**config.mk**
```make
export PLATFORM = asap7
export DESIGN_NAME = imm_rot_encoder
export DESIGN_NICKNAME = d
export VERILOG_FILES = /design/src/rtl/imm_rot_encoder_pkg.sv /design/src/rtl/imm_rot_check.sv /design/src/rtl/imm_rot_encoder.sv
export SDC_FILE = /design/constraint.sdc
export NUM_CORES = 1
export LEC_CHECK = 0
export BUFFER_PORTS_ARGS = -buffer_cell BUFx2_ASAP7_75t_R
export CORE_MARGIN = 2.5
export CORE_UTILIZATION = 64
export CORNER = TC
export CTS_CLUSTER_DIAMETER = 8
export CTS_CLUSTER_SIZE = 10
export DETAILED_ROUTE_END_ITERATION = 16
export GPL_ROUTABILITY_DRIVEN = 0
export HOLD_SLACK_MARGIN = 6.0
export PLACE_DENSITY = 0.87
export SLEW_MARGIN = 20
export SYNTH_ARGS = -nofsm -noshare
export SYNTH_HDL_FRONTEND = slang
export SYNTH_SLANG_ARGS = --single-unit
```
**constraint.sdc**
```tcl
# times in ps, capacitances in fF
create_clock -name clk -period 1165 [get_ports clk]
set_input_delay 116.5 -clock clk [delete_from_list [all_inputs] [get_ports clk]]
set_output_delay 116.5 -clock clk [all_outputs]
set_load 2 [all_outputs]
```
**src/rtl/imm_rot_encoder_pkg.sv**
```systemverilog
// Shared types and helpers for the rotated-immediate encoder.
`timescale 1ns/1ps
package imm_rot_encoder_pkg;

  typedef enum logic [1:0] {
    IDLE   = 2'd0,
    SEARCH = 2'd1,
    DONE   = 2'd2
  } state_t;

  localparam int ROT_COUNT   = 16;
  localparam int IMM_FIELD_W = 12;

  // 32-bit rotate left; the upper half of the doubled word shifted left is the rotation.
  function automatic logic [31:0] rol32(input logic [31:0] value, input logic [4:0] amt);
    logic [63:0] dbl;
    dbl = {value, value} << amt;
    return dbl[63:32];
  endfunction

endpackage

```
**src/rtl/imm_rot_check.sv**
```systemverilog
// Tests one rotation candidate: rotating left by 2r must leave only the low byte set.
`timescale 1ns/1ps
module imm_rot_check
  import imm_rot_encoder_pkg::*;
(
  input  logic [31:0] value,
  input  logic [3:0]  r,
  output logic        hit,
  output logic [7:0]  imm8
);

  logic [31:0] cand;

  assign cand = rol32(value, {r, 1'b0});
  assign hit  = (cand[31:8] == 24'd0);
  assign imm8 = cand[7:0];

endmodule

```
**src/rtl/imm_rot_encoder.sv**
```systemverilog
// Iterative encoder from a 32-bit constant to the ARM {rot, imm8} operand-2 field,
// one rotation candidate per cycle, with valid/ready request and response.
`timescale 1ns/1ps
module imm_rot_encoder
  import imm_rot_encoder_pkg::*;
#(
  parameter bit EARLY_EXIT = 1'b1,
  parameter int ROT_COUNT  = 16
) (
  input  logic                   clk,
  input  logic                   reset,
  input  logic                   req_valid,
  output logic                   req_ready,
  input  logic [31:0]            req_value,
  input  logic                   abort,
  output logic                   resp_valid,
  input  logic                   resp_ready,
  output logic                   encodable,
  output logic [3:0]             rot,
  output logic [7:0]             imm8,
  output logic [IMM_FIELD_W-1:0] data12
);

  state_t      state;
  logic [31:0] value_reg;
  logic [3:0]  r_reg;
  logic        found_reg;
  logic [3:0]  hit_rot_reg;
  logic [7:0]  hit_imm_reg;

  logic       cand_hit;
  logic [7:0] cand_imm;
  logic       last_r;
  logic       finish;

  imm_rot_check u_check (
    .value (value_reg),
    .r     (r_reg),
    .hit   (cand_hit),
    .imm8  (cand_imm)
  );

  assign last_r = (r_reg == 4'(ROT_COUNT - 1));
  assign finish = last_r || (EARLY_EXIT && cand_hit);
  // rot/imm8 are zeroed on a miss, so the concatenation already reads zero then.
  assign data12 = {rot, imm8};

  always_ff @(posedge clk or posedge reset) begin
    if (reset) begin
      state       <= IDLE;
      req_ready   <= 1'b1;
      resp_valid  <= 1'b0;
      encodable   <= 1'b0;
      rot         <= 4'd0;
      imm8        <= 8'd0;
      value_reg   <= 32'd0;
      r_reg       <= 4'd0;
      found_reg   <= 1'b0;
      hit_rot_reg <= 4'd0;
      hit_imm_reg <= 8'd0;
    end else begin
      case (state)
        IDLE: begin
          if (req_valid && req_ready) begin
            value_reg <= req_value;
            r_reg     <= 4'd0;
            found_reg <= 1'b0;
            encodable <= 1'b0;
            rot       <= 4'd0;
            imm8      <= 8'd0;
            req_ready <= 1'b0;
            state     <= SEARCH;
          end
        end
        SEARCH: begin
          if (abort) begin
            state      <= IDLE;
            req_ready  <= 1'b1;
            resp_valid <= 1'b0;
            encodable  <= 1'b0;
            rot        <= 4'd0;
            imm8       <= 8'd0;
          end else begin
            // Only the smallest rotation is kept when the full scan runs on.
            if (cand_hit && !found_reg) begin
              found_reg   <= 1'b1;
              hit_rot_reg <= r_reg;
              hit_imm_reg <= cand_imm;
            end
            if (finish) begin
              state      <= DONE;
              resp_valid <= 1'b1;
              if (found_reg) begin
                encodable <= 1'b1;
                rot       <= hit_rot_reg;
                imm8      <= hit_imm_reg;
              end else if (cand_hit) begin
                encodable <= 1'b1;
                rot       <= r_reg;
                imm8      <= cand_imm;
              end else begin
                encodable <= 1'b0;
                rot       <= 4'd0;
                imm8      <= 8'd0;
              end
            end else begin
              r_reg <= r_reg + 4'd1;
            end
          end
        end
        DONE: begin
          if (abort) begin
            state      <= IDLE;
            req_ready  <= 1'b1;
            resp_valid <= 1'b0;
            encodable  <= 1'b0;
            rot        <= 4'd0;
            imm8       <= 8'd0;
          end else if (resp_ready) begin
            state      <= IDLE;
            req_ready  <= 1'b1;
            resp_valid <= 1'b0;
          end
        end
        default: begin
          state      <= IDLE;
          req_ready  <= 1'b1;
          resp_valid <= 1'b0;
        end
      endcase
    end
  end

endmodule

```
==> results of run 1 <==
-- logic make-up (layout without fill, tap and decap cells) --
kind of cell           Yosys count  after routing  share of synthesized area
AOI/OAI and AO/OA              236            236                      0.356
buffers and inverters          109            136                     0.0858
and+or+nand+nor                201            201                      0.239
DFF                             66             66                      0.319
other                            1             66                   0.000558
-- power by group through the flow --
stage / combinational [mW] / sequential (mW) / clock [mW]
after global placement: 0.354 / 0.136 / 0
after detailed placement: 0.359 / 0.136 / 0
after CTS: 0.360 / 0.134 / 0.0550
after floorplan: 0.336 / 0.126 / 0
final: 0.364 / 0.135 / 0.0546
after global routing: 0.379 / 0.137 / 0.0573
-- critical path, cell delays in order (launching register included) --
cell,delay [ps]
DFFASRHQNx1,124
BUFx3,108
NAND2x1,31
OA211x2,53
OR3x1,31
OR5x1,54
AO22x2,36
OR4x1,100
AND2x2,50
AOI21x1,13
-- synthesized netlist by cell type (8+ instances only) --
library cell | instances | share of area
AND2x2 | 28 | 0.031
AND3x1 | 12 | 0.013
AO21x1 | 32 | 0.036
AOI211x1 | 10 | 0.022
AOI21x1 | 22 | 0.033
AOI22x1 | 9 | 0.017
BUFx2 | 51 | 0.047
DFFASRHQNx1 | 66 | 0.32
INVx1 | 52 | 0.029
NAND2x1 | 85 | 0.095
NOR2x1 | 8 | 0.0089
NOR3x1 | 9 | 0.018
OA211x2 | 45 | 0.067
OA21x2 | 81 | 0.11
OA22x2 | 10 | 0.019
OR2x2 | 8 | 0.0089
OR3x1 | 28 | 0.031
OR4x1 | 16 | 0.021
-- metrics by stage --
stage	util	cells	cell area [um^2]	power, mW
4_1_cts	0.724	785	86.1	0.550
3_3_place_gp	0.707	769	84.1	0.490
5_1_grt	0.724	785	86.1	0.573
3_5_place_dp	0.707	769	84.1	0.495
6_report	0.724	785	86.1	0.553
2_1_floorplan	-	678	81.2	0.462
-- worst min-delay path by stage --
stage                                           end  depth (start not counted)                from
final                            rot[3]$_DFFE_PP0P_                          2  rot[3]$_DFFE_PP0P_
after detailed placement         rot[3]$_DFFE_PP0P_                          2  rot[3]$_DFFE_PP0P_
after global placement           rot[3]$_DFFE_PP0P_                          2  rot[3]$_DFFE_PP0P_
after floorplan                  rot[3]$_DFFE_PP0P_                          2  rot[3]$_DFFE_PP0P_
after global routing      value_reg[19]$_DFFE_PP0P_                          2       req_value[19]
after CTS                        rot[3]$_DFFE_PP0P_                          2  rot[3]$_DFFE_PP0P_
-- layer usage --
layer,vias to the layer above,routed length (um),track usage
M7,-,0,0
M6,0,0,0
M5,0,76,0.0265
M4,67,218,0.0266
M3,447,845,0.158
M2,3284,572,0.170
M1,2289,-,-
-- layout by cell type, fill, tap and decap left out, types with 9 or more instances in the layout --
cell type / instances
BUFx4: 9
NOR3x1: 9
DFFASRHQNx1: 66
OA21x2: 81
AO21x1: 32
NAND2x1: 85
OA22x2: 10
OR4x1: 16
AOI211x1: 10
AOI21x1: 22
OR3x1: 28
INVx1: 51
BUFx2: 63
TIEHIx1: 66
AND2x2: 28
AOI22x1: 9
OA211x2: 45
AND3x1: 12
-- layout make-up --
class | count | area share
clock buffer | 14 | 0.0215
clock inverter | 2 | 0.00203
inverter | 52 | 0.0266
multi-input combinational | 437 | 0.540
sequential | 66 | 0.290
tap | 80 | 0.0271
tie | 66 | 0.0335
timing repair buffer | 68 | 0.0584
==> impl_metrics.json, run 1 <==
{
  "status": "complete, no violations",
  "switching_share": 0.450,
  "pwr-share-seq": 0.244,
  "syn_to_final_growth_pct": 9.96,
  "p_clk_frac": 0.099,
  "io_pins": 64,
  "grt_pass1_vias": 5461,
  "core_um2": 119,
  "cts_tree": "built",
  "multi_input_area_um2": 46.6,
  "routed_wl_um": 1710,
  "clockBufferDepth": 2,
  "setup_viol": 0,
  "cts_setup_buffers": 0,
  "r2r_setup_slack_ps": 508,
  "remaining_drc_errors": 0,
  "place_ws_ps": 528,
  "p_leak_nw": 59.5,
  "ys_ff_latch": 66,
  "drtIter0Drc": 222,
  "clock_sinks": 66,
  "endpoint_kind": "register",
  "synth_cells": 613,
  "antenna_cells": 0,
  "reg2reg_depth": 9,
  "root_buffer": "BUFx4",
  "critPathKind": "register to register",
  "antenna_left": 0,
  "final_max_slew_viol_count": 0,
  "die_h_um": 16.1,
  "start_kind": "register",
  "cts_resized": 0,
  "largest_reg_flops": 32,
  "ir_drop_uv": 3830,
  "overflow": 0,
  "hold_class": "register to register",
  "layout_worst_path_cycle_share": 0.564,
  "routedWlPerCell_um": 2.18,
  "ys_types": 37,
  "hold_violations": 0,
  "io_buffers": 63,
  "endpoint": "hit_imm_reg[3]$_DFFE_PP0P_",
  "p_switching_uw": 249,
  "grt_pass1_wl_um": 2730,
  "cts_htree_levels": 3,
  "worst_slack_ps": 508,
  "worst_pin_slew_ps": 249,
  "fmax_mhz": 1520,
  "synth_ff_type": "DFFASRHQNx1",
  "via_per_inst": 7.75,
  "timing.hold.ws_ps": 69.2,
  "num_vias": 6087,
  "arrival_ps": 701,
  "p_per_area_mw_per_mm2": 6420,
  "fin_crit_ps": 657,
  "comb_power_share": 0.658,
  "grtUsageTotal": 0.0783,
  "ys_seq_area_frac": 0.319,
  "die_x_um": 16.1,
  "internal_power_uw": 304,
  "nets": 737,
  "cp-startpoint": "r_reg[1]$_DFFE_PP0P_",
  "syn_area_um2": 78.3,
  "setup_tns_ps": 0,
  "first_pass_iters": 4,
  "ys_warn_count": 1,
  "async_flop_share": 1.00,
  "r2r-end": "hit_imm_reg[3]$_DFFE_PP0P_",
  "path_clk_slew_ps": 22,
  "dieArea_um2": 258,
  "fp-row-count": 40,
  "fillerInstances": 631,
  "cts_inserted_buffers": 9,
  "fin_skew_ps": 4.64,
  "crit_fanout": 88,
  "rsz0062_at_grt": "no",
  "clk_latency_ps": 64,
  "final-seq-area_um2": 25.0,
  "drive_above_1_share": 0.386,
  "ctsHoldBuffers": 0,
  "dp_hpwl_um": 1290,
  "relSlewSlack": 0.221,
  "max_cap_violations": 0,
  "avgSynthCellArea_um2": 0.128,
  "grt_max_degree": 89,
  "worstPathRequired_ps": 1209,
  "reg2reg_from": "r_reg[1]$_DFFE_PP0P_",
  "start_util": 0.658
}
(Power assumes the default switching activity.)
==> run 2: changes to the inputs <==
--- a/config.mk
+++ b/config.mk
@@ -7,14 +7,14 @@
 export LEC_CHECK = 0
 export BUFFER_PORTS_ARGS = -buffer_cell BUFx2_ASAP7_75t_R
 export CORE_MARGIN = 2.5
-export CORE_UTILIZATION = 64
+export CORE_UTILIZATION = 60
 export CORNER = TC
 export CTS_CLUSTER_DIAMETER = 8
 export CTS_CLUSTER_SIZE = 10
 export DETAILED_ROUTE_END_ITERATION = 16
 export GPL_ROUTABILITY_DRIVEN = 0
 export HOLD_SLACK_MARGIN = 6.0
-export PLACE_DENSITY = 0.87
+export PLACE_DENSITY = 0.83
 export SLEW_MARGIN = 20
 export SYNTH_ARGS = -nofsm -noshare
 export SYNTH_HDL_FRONTEND = slang
==> constraint.sdc (replaced) <==
# times in ps, capacitances in fF
create_clock -name clk -period 605 [get_ports clk]
set_input_delay 60.5 -clock clk [delete_from_list [all_inputs] [get_ports clk]]
set_output_delay 60.5 -clock clk [all_outputs]
set_load 2 [all_outputs]
==> impl_metrics.json, run 2 (synthesis gave the netlist of run 1 again) <==
{
  "status": "complete, no violations",
  "arrival_ps": 602,
  "worst_pin_slew_ps": 255,
  "crit_fanout": 108,
  "cp_num_buf_inv": 1,
  "fin_crit_ps": 556,
  "hold_violations": 0,
  "via_per_inst": 7.67,
  "max_cap_violations": 0,
  "die_h_um": 16.4,
  "fin_skew_ps": 3.65,
  "worstPathRequired_ps": 651,
  "total_power_mw": 1.05,
  "layout_worst_path_cycle_share": 0.918,
  "io_pins": 64,
  "antenna_left": 0,
  "clockBufferDepth": 2,
  "routed_wl_um": 1710,
  "first_pass_iters": 4,
  "clk_latency_ps": 65,
  "path_delay_family": "simple AND/OR/NAND/NOR gates",
  "cp_num_cells": 9,
  "remaining_drc_errors": 0,
  "die_x_um": 16.4,
  "cts_htree_levels": 3,
  "final_max_slew_viol_count": 0,
  "drive_above_1_share": 0.389,
  "grt_max_degree": 109,
  "core_um2": 126,
  "fmax_mhz": 1800,
  "critPathKind": "register to register",
  "overflow": 0,
  "drtIter0Drc": 251,
  "clock_sinks": 66,
  "grt_pass1_vias": 5526,
  "root_buffer": "BUFx4",
  "cts_inserted_buffers": 9,
  "final_common_cell": "NAND2x1",
  "holdPathStages": 2,
  "crit_chain": "BUFx6f > NAND2x1 > OA211x2 > OR3x1 > OR5x1 > AO22x2 > OR4x1 > AND2x2 > AOI21x1",
  "relSlewSlack": 0.202,
  "cts_tree": "built",
  "ctsHoldBuffers": 0,
  "reg2reg_depth": 9,
  "cts_setup_buffers": 0,
  "fp-row-count": 41,
  "grt_pass1_wl_um": 2690,
  "rsz0062_at_grt": "no",
  "num_vias": 6067,
  "largest_reg_flops": 32,
  "routedWlPerCell_um": 2.17,
  "cts_resized": 0,
  "io_buffers": 63,
  "syn_to_final_growth_pct": 10.2,
  "hold_class": "input pin to register",
  "dieArea_um2": 270,
  "endpoint_kind": "register",
  "antenna_cells": 0,
  "worst_path_max_delay_cell": "OR4x1",
  "setup_tns_ps": 0,
  "p_leak_nw": 59.9,
  "final_cell_mix": "NAND2x1, OA21x2, DFFASRHQNx1, TIEHIx1, BUFx2",
  "max_stage_delay_ps": 103,
  "nets": 741,
  "start_kind": "register",
  "grtUsageTotal": 0.0764,
  "p_per_area_mw_per_mm2": 12200,
  "ir_drop_uv": 5750,
  "dp_hpwl_um": 1300,
  "setup_viol": 0,
  "path_clk_slew_ps": 22,
  "fillerInstances": 686,
  "start_util": 0.624
}
==> run 2: cell count changes in the layout (fill, tap and decap cells not counted), sizes merged <==
cell,previous run,this run
INV,54,55
BUF,82,85
==> run 2: final timing paths <==
check	startpoint	endpoint	slack [ps]
max in group asynchronous	reset	value_reg[19]$_DFFE_PP0P_	457
worst max register to register	r_reg[1]$_DFFE_PP0P_	hit_imm_reg[1]$_DFFE_PP0P_	49
worst min register to register	resp_valid$_DFFE_PP0P_	resp_valid$_DFFE_PP0P_	69
min in group asynchronous	reset	hit_imm_reg[6]$_DFFE_PP0P_	29
worst min-delay path	abort	state[1]$_DFFE_PP0P_	14
worst max-delay path	r_reg[1]$_DFFE_PP0P_	hit_imm_reg[1]$_DFFE_PP0P_	49
==> run 2: final cells by class <==
| cell class | count | area, um^2 | area share |
|---|---|---|---|
| flip-flops and latches | 66 | 25.0 | 0.290 |
| multi-input cells | 437 | 46.6 | 0.539 |
| clock buffers | 13 | 1.47 | 0.0171 |
| well taps | 82 | 2.39 | 0.0277 |
| repair buffers | 72 | 5.44 | 0.0630 |
| inverters | 52 | 2.29 | 0.0265 |
| clock inverters | 3 | 0.248 | 0.00287 |
| tie cells | 66 | 2.89 | 0.0335 |
==> run 2: worst register-to-register path: stages, from the launching register on <==
cell and delay, ps:
DFFASRHQNx1 65, BUFx6f 52, NAND2x1 79, OA211x2 51
OR3x1 30, OR5x1 55, AO22x2 37, OR4x1 103
AND2x2 52, AOI21x1 13
==> run 2: power by group <==
| part | switching (mW) | internal (mW) | total [mW] |
|---|---|---|---|
| sequential | 0.0561 | 0.192 | 0.248 |
| clock | 0.0475 | 0.0458 | 0.0933 |
| combinational | 0.375 | 0.337 | 0.712 |
| total | 0.478 | 0.575 | 1.05 |
==> run 2: metal layers <==
layer	wire, um	global-route usage	vias up
M2	577	0.162	3274
M5	82	0.0267	0
M4	218	0.0308	69
M7	0	0	-
M6	0	0	0
M3	836	0.154	427
M1	-	-	2297
==> run 2: per-stage QoR <==
stage          std cells  worst slack, ps  instance area, um^2  hold slack, ps   util
2_1_floorplan        678              200                 81.2            66.7      -
3_3_place_gp         775             89.7                 84.6            68.8  0.674
3_5_place_dp         775             81.3                 84.6            70.6  0.674
4_1_cts              791             82.9                 86.3            10.8  0.687
5_1_grt              791             59.3                 86.3            9.64  0.687
6_report             791             49.4                 86.3            13.5  0.687
==> run 3: changes to the inputs <==
--- a/config.mk
+++ b/config.mk
@@ -6,7 +6,6 @@
 export NUM_CORES = 1
 export LEC_CHECK = 0
 export BUFFER_PORTS_ARGS = -buffer_cell BUFx2_ASAP7_75t_R
-export CORE_MARGIN = 2.5
 export CORE_UTILIZATION = 60
 export CORNER = TC
 export CTS_CLUSTER_DIAMETER = 8
==> impl_metrics.json, run 3 (synthesis gave the netlist of run 1 again) <==
{
  "via_per_inst": 7.70,
  "start_kind": "register",
  "cts_tree": "built",
  "cts_setup_buffers": 0,
  "die_x_um": 13.4,
  "max_stage_delay_ps": 103,
  "comb_power_share": 0.675,
  "routed_wl_um": 1630,
  "clock_sinks": 66,
  "multi_input_area_um2": 46.6,
  "drtIter0Drc": 193,
  "layout_worst_path_cycle_share": 0.934,
  "reg2reg_depth": 9,
  "overflow": 0,
  "die_h_um": 13.4,
  "internal_power_uw": 578,
  "fin_crit_ps": 565,
  "p_leak_nw": 60.2,
  "m2_length_um": 545,
  "worst_pin_slew_ps": 204,
  "crit_fanout": 105,
  "grtUsageTotal": 0.114,
  "pwr-share-seq": 0.237,
  "grt_pass1_vias": 5516,
  "cp-startpoint": "r_reg[1]$_DFFE_PP0P_",
  "dp_hpwl_um": 1230,
  "p_per_area_mw_per_mm2": 12200,
  "setup_tns_ps": 0,
  "final_common_cell": "NAND2x1",
  "core_um2": 129,
  "setup_viol": 0,
  "io_pins": 64,
  "dr_wl_m3_um": 822,
  "wl_m4_um": 193,
  "p_switching_uw": 478,
  "hold_class": "input pin to register",
  "p_clk_frac": 0.088,
  "holdPathStages": 2,
  "cts_resized": 0,
  "num_vias": 6107,
  "largest_reg_flops": 32,
  "max_cap_violations": 0,
  "path_clk_slew_ps": 22,
  "arrival_ps": 610,
  "root_buffer": "BUFx4",
  "relSlewSlack": 0.362,
  "clockBufferDepth": 2,
  "rsz0062_at_grt": "no",
  "final_area_um2": 86.5,
  "hold_violations": 0,
  "antenna_cells": 0,
  "timing.hold.ws_ps": 14.9,
  "worstPathRequired_ps": 650,
  "remaining_drc_errors": 0,
  "nets": 741,
  "cts_inserted_buffers": 9,
  "switching_share": 0.453,
  "dieArea_um2": 180,
  "layout.cells.non_filler": 793,
  "fmax_mhz": 1770,
  "crit_chain": "BUFx10 > NAND2x1 > OA211x2 > OR3x1 > OR5x1 > AO22x2 > OR4x1 > AND2x2 > AOI21x1",
  "final-seq-area_um2": 25.0,
  "grt_pass1_wl_um": 2640,
  "cts_htree_levels": 3,
  "fin_skew_ps": 3.64,
  "critPathKind": "register to register",
  "first_pass_iters": 4,
  "grt_max_degree": 106,
  "antenna_left": 0,
  "ir_drop_uv": 4920,
  "fp-row-count": 42,
  "start_util": 0.606,
  "clk_latency_ps": 64,
  "drive_above_1_share": 0.389,
  "reg2reg_from": "r_reg[1]$_DFFE_PP0P_",
  "postPlaceCellArea_um2": 84.8,
  "worst_path_max_delay_cell": "OR4x1",
  "final_max_slew_viol_count": 0,
  "final_cell_mix": "NAND2x1, OA21x2, DFFASRHQNx1, TIEHIx1, BUFx2",
  "syn_to_final_growth_pct": 10.4,
  "io_buffers": 63,
  "routedWlPerCell_um": 2.06,
  "hp-start": "abort",
  "ctsHoldBuffers": 0,
  "endpoint_kind": "register",
  "dpl.cell_count": 777,
  "fillerInstances": 690,
  "status": "complete, no violations"
}
-- run 3: cell count changes in the layout (fill, tap and decap cells not counted), sizes merged --
cell / change
INV: +1
BUF: -1
-- run 3: power groups by stage --
stage | logic, mW | registers, mW | clock network [mW]
after floorplan | 0.647 | 0.243 | 0
after global placement | 0.694 | 0.253 | 0
after detailed placement | 0.704 | 0.254 | 0
after CTS | 0.706 | 0.250 | 0.0935
after global routing | 0.742 | 0.254 | 0.0980
final | 0.712 | 0.250 | 0.0924
-- run 3: final timing paths --
path / to / slack, ps
worst min-delay path: state[1]$_DFFE_PP0P_ / 15
worst max register to register: hit_imm_reg[3]$_DFFE_PP0P_ / 40
worst max-delay path: hit_imm_reg[3]$_DFFE_PP0P_ / 40
max in group asynchronous: req_ready$_DFFE_PP1P_ / 438
min in group asynchronous: hit_imm_reg[2]$_DFFE_PP0P_ / 20
worst min register to register: encodable$_DFFE_PP0P_ / 70
-- run 3: critical path, delay by kind of cell, from the launching register on --
| kind | cells | cell delay, ps |
|---|---|---|
| AO/OA/AOI/OAI | 3 | 101 |
| buffers and inverters | 1 | 41 |
| flip-flops | 1 | 76 |
| AND/OR/NAND/NOR | 5 | 269 |
-- run 3: final cells by class --
type / count / area share
multi-input combinational: 437 / 0.538
sequential: 66 / 0.289
timing repair buffer: 72 / 0.0642
tie: 66 / 0.0334
tap: 84 / 0.0283
inverter: 52 / 0.0265
clock buffer: 12 / 0.0167
clock inverter: 4 / 0.00337
-- run 3: through the flow --
stage	power [mW]	worst slack [ps]	util
global placement	0.947	95.1	0.656
floorplan	0.890	200	-
finish	1.06	40.0	0.669
global route	1.09	57.1	0.669
CTS	1.05	84.9	0.669
detailed placement	0.958	86.0	0.656
-- run 3: per-layer routing --
layer  global-route usage  vias to the layer above  part of all wire
M7                      0                        -                 0
M4                 0.0284                       68              0.12
M6                      0                        0                 0
M1                      -                     2297                 -
M3                  0.230                      462              0.50
M5                 0.0450                        0             0.044
M2                  0.253                     3280              0.33
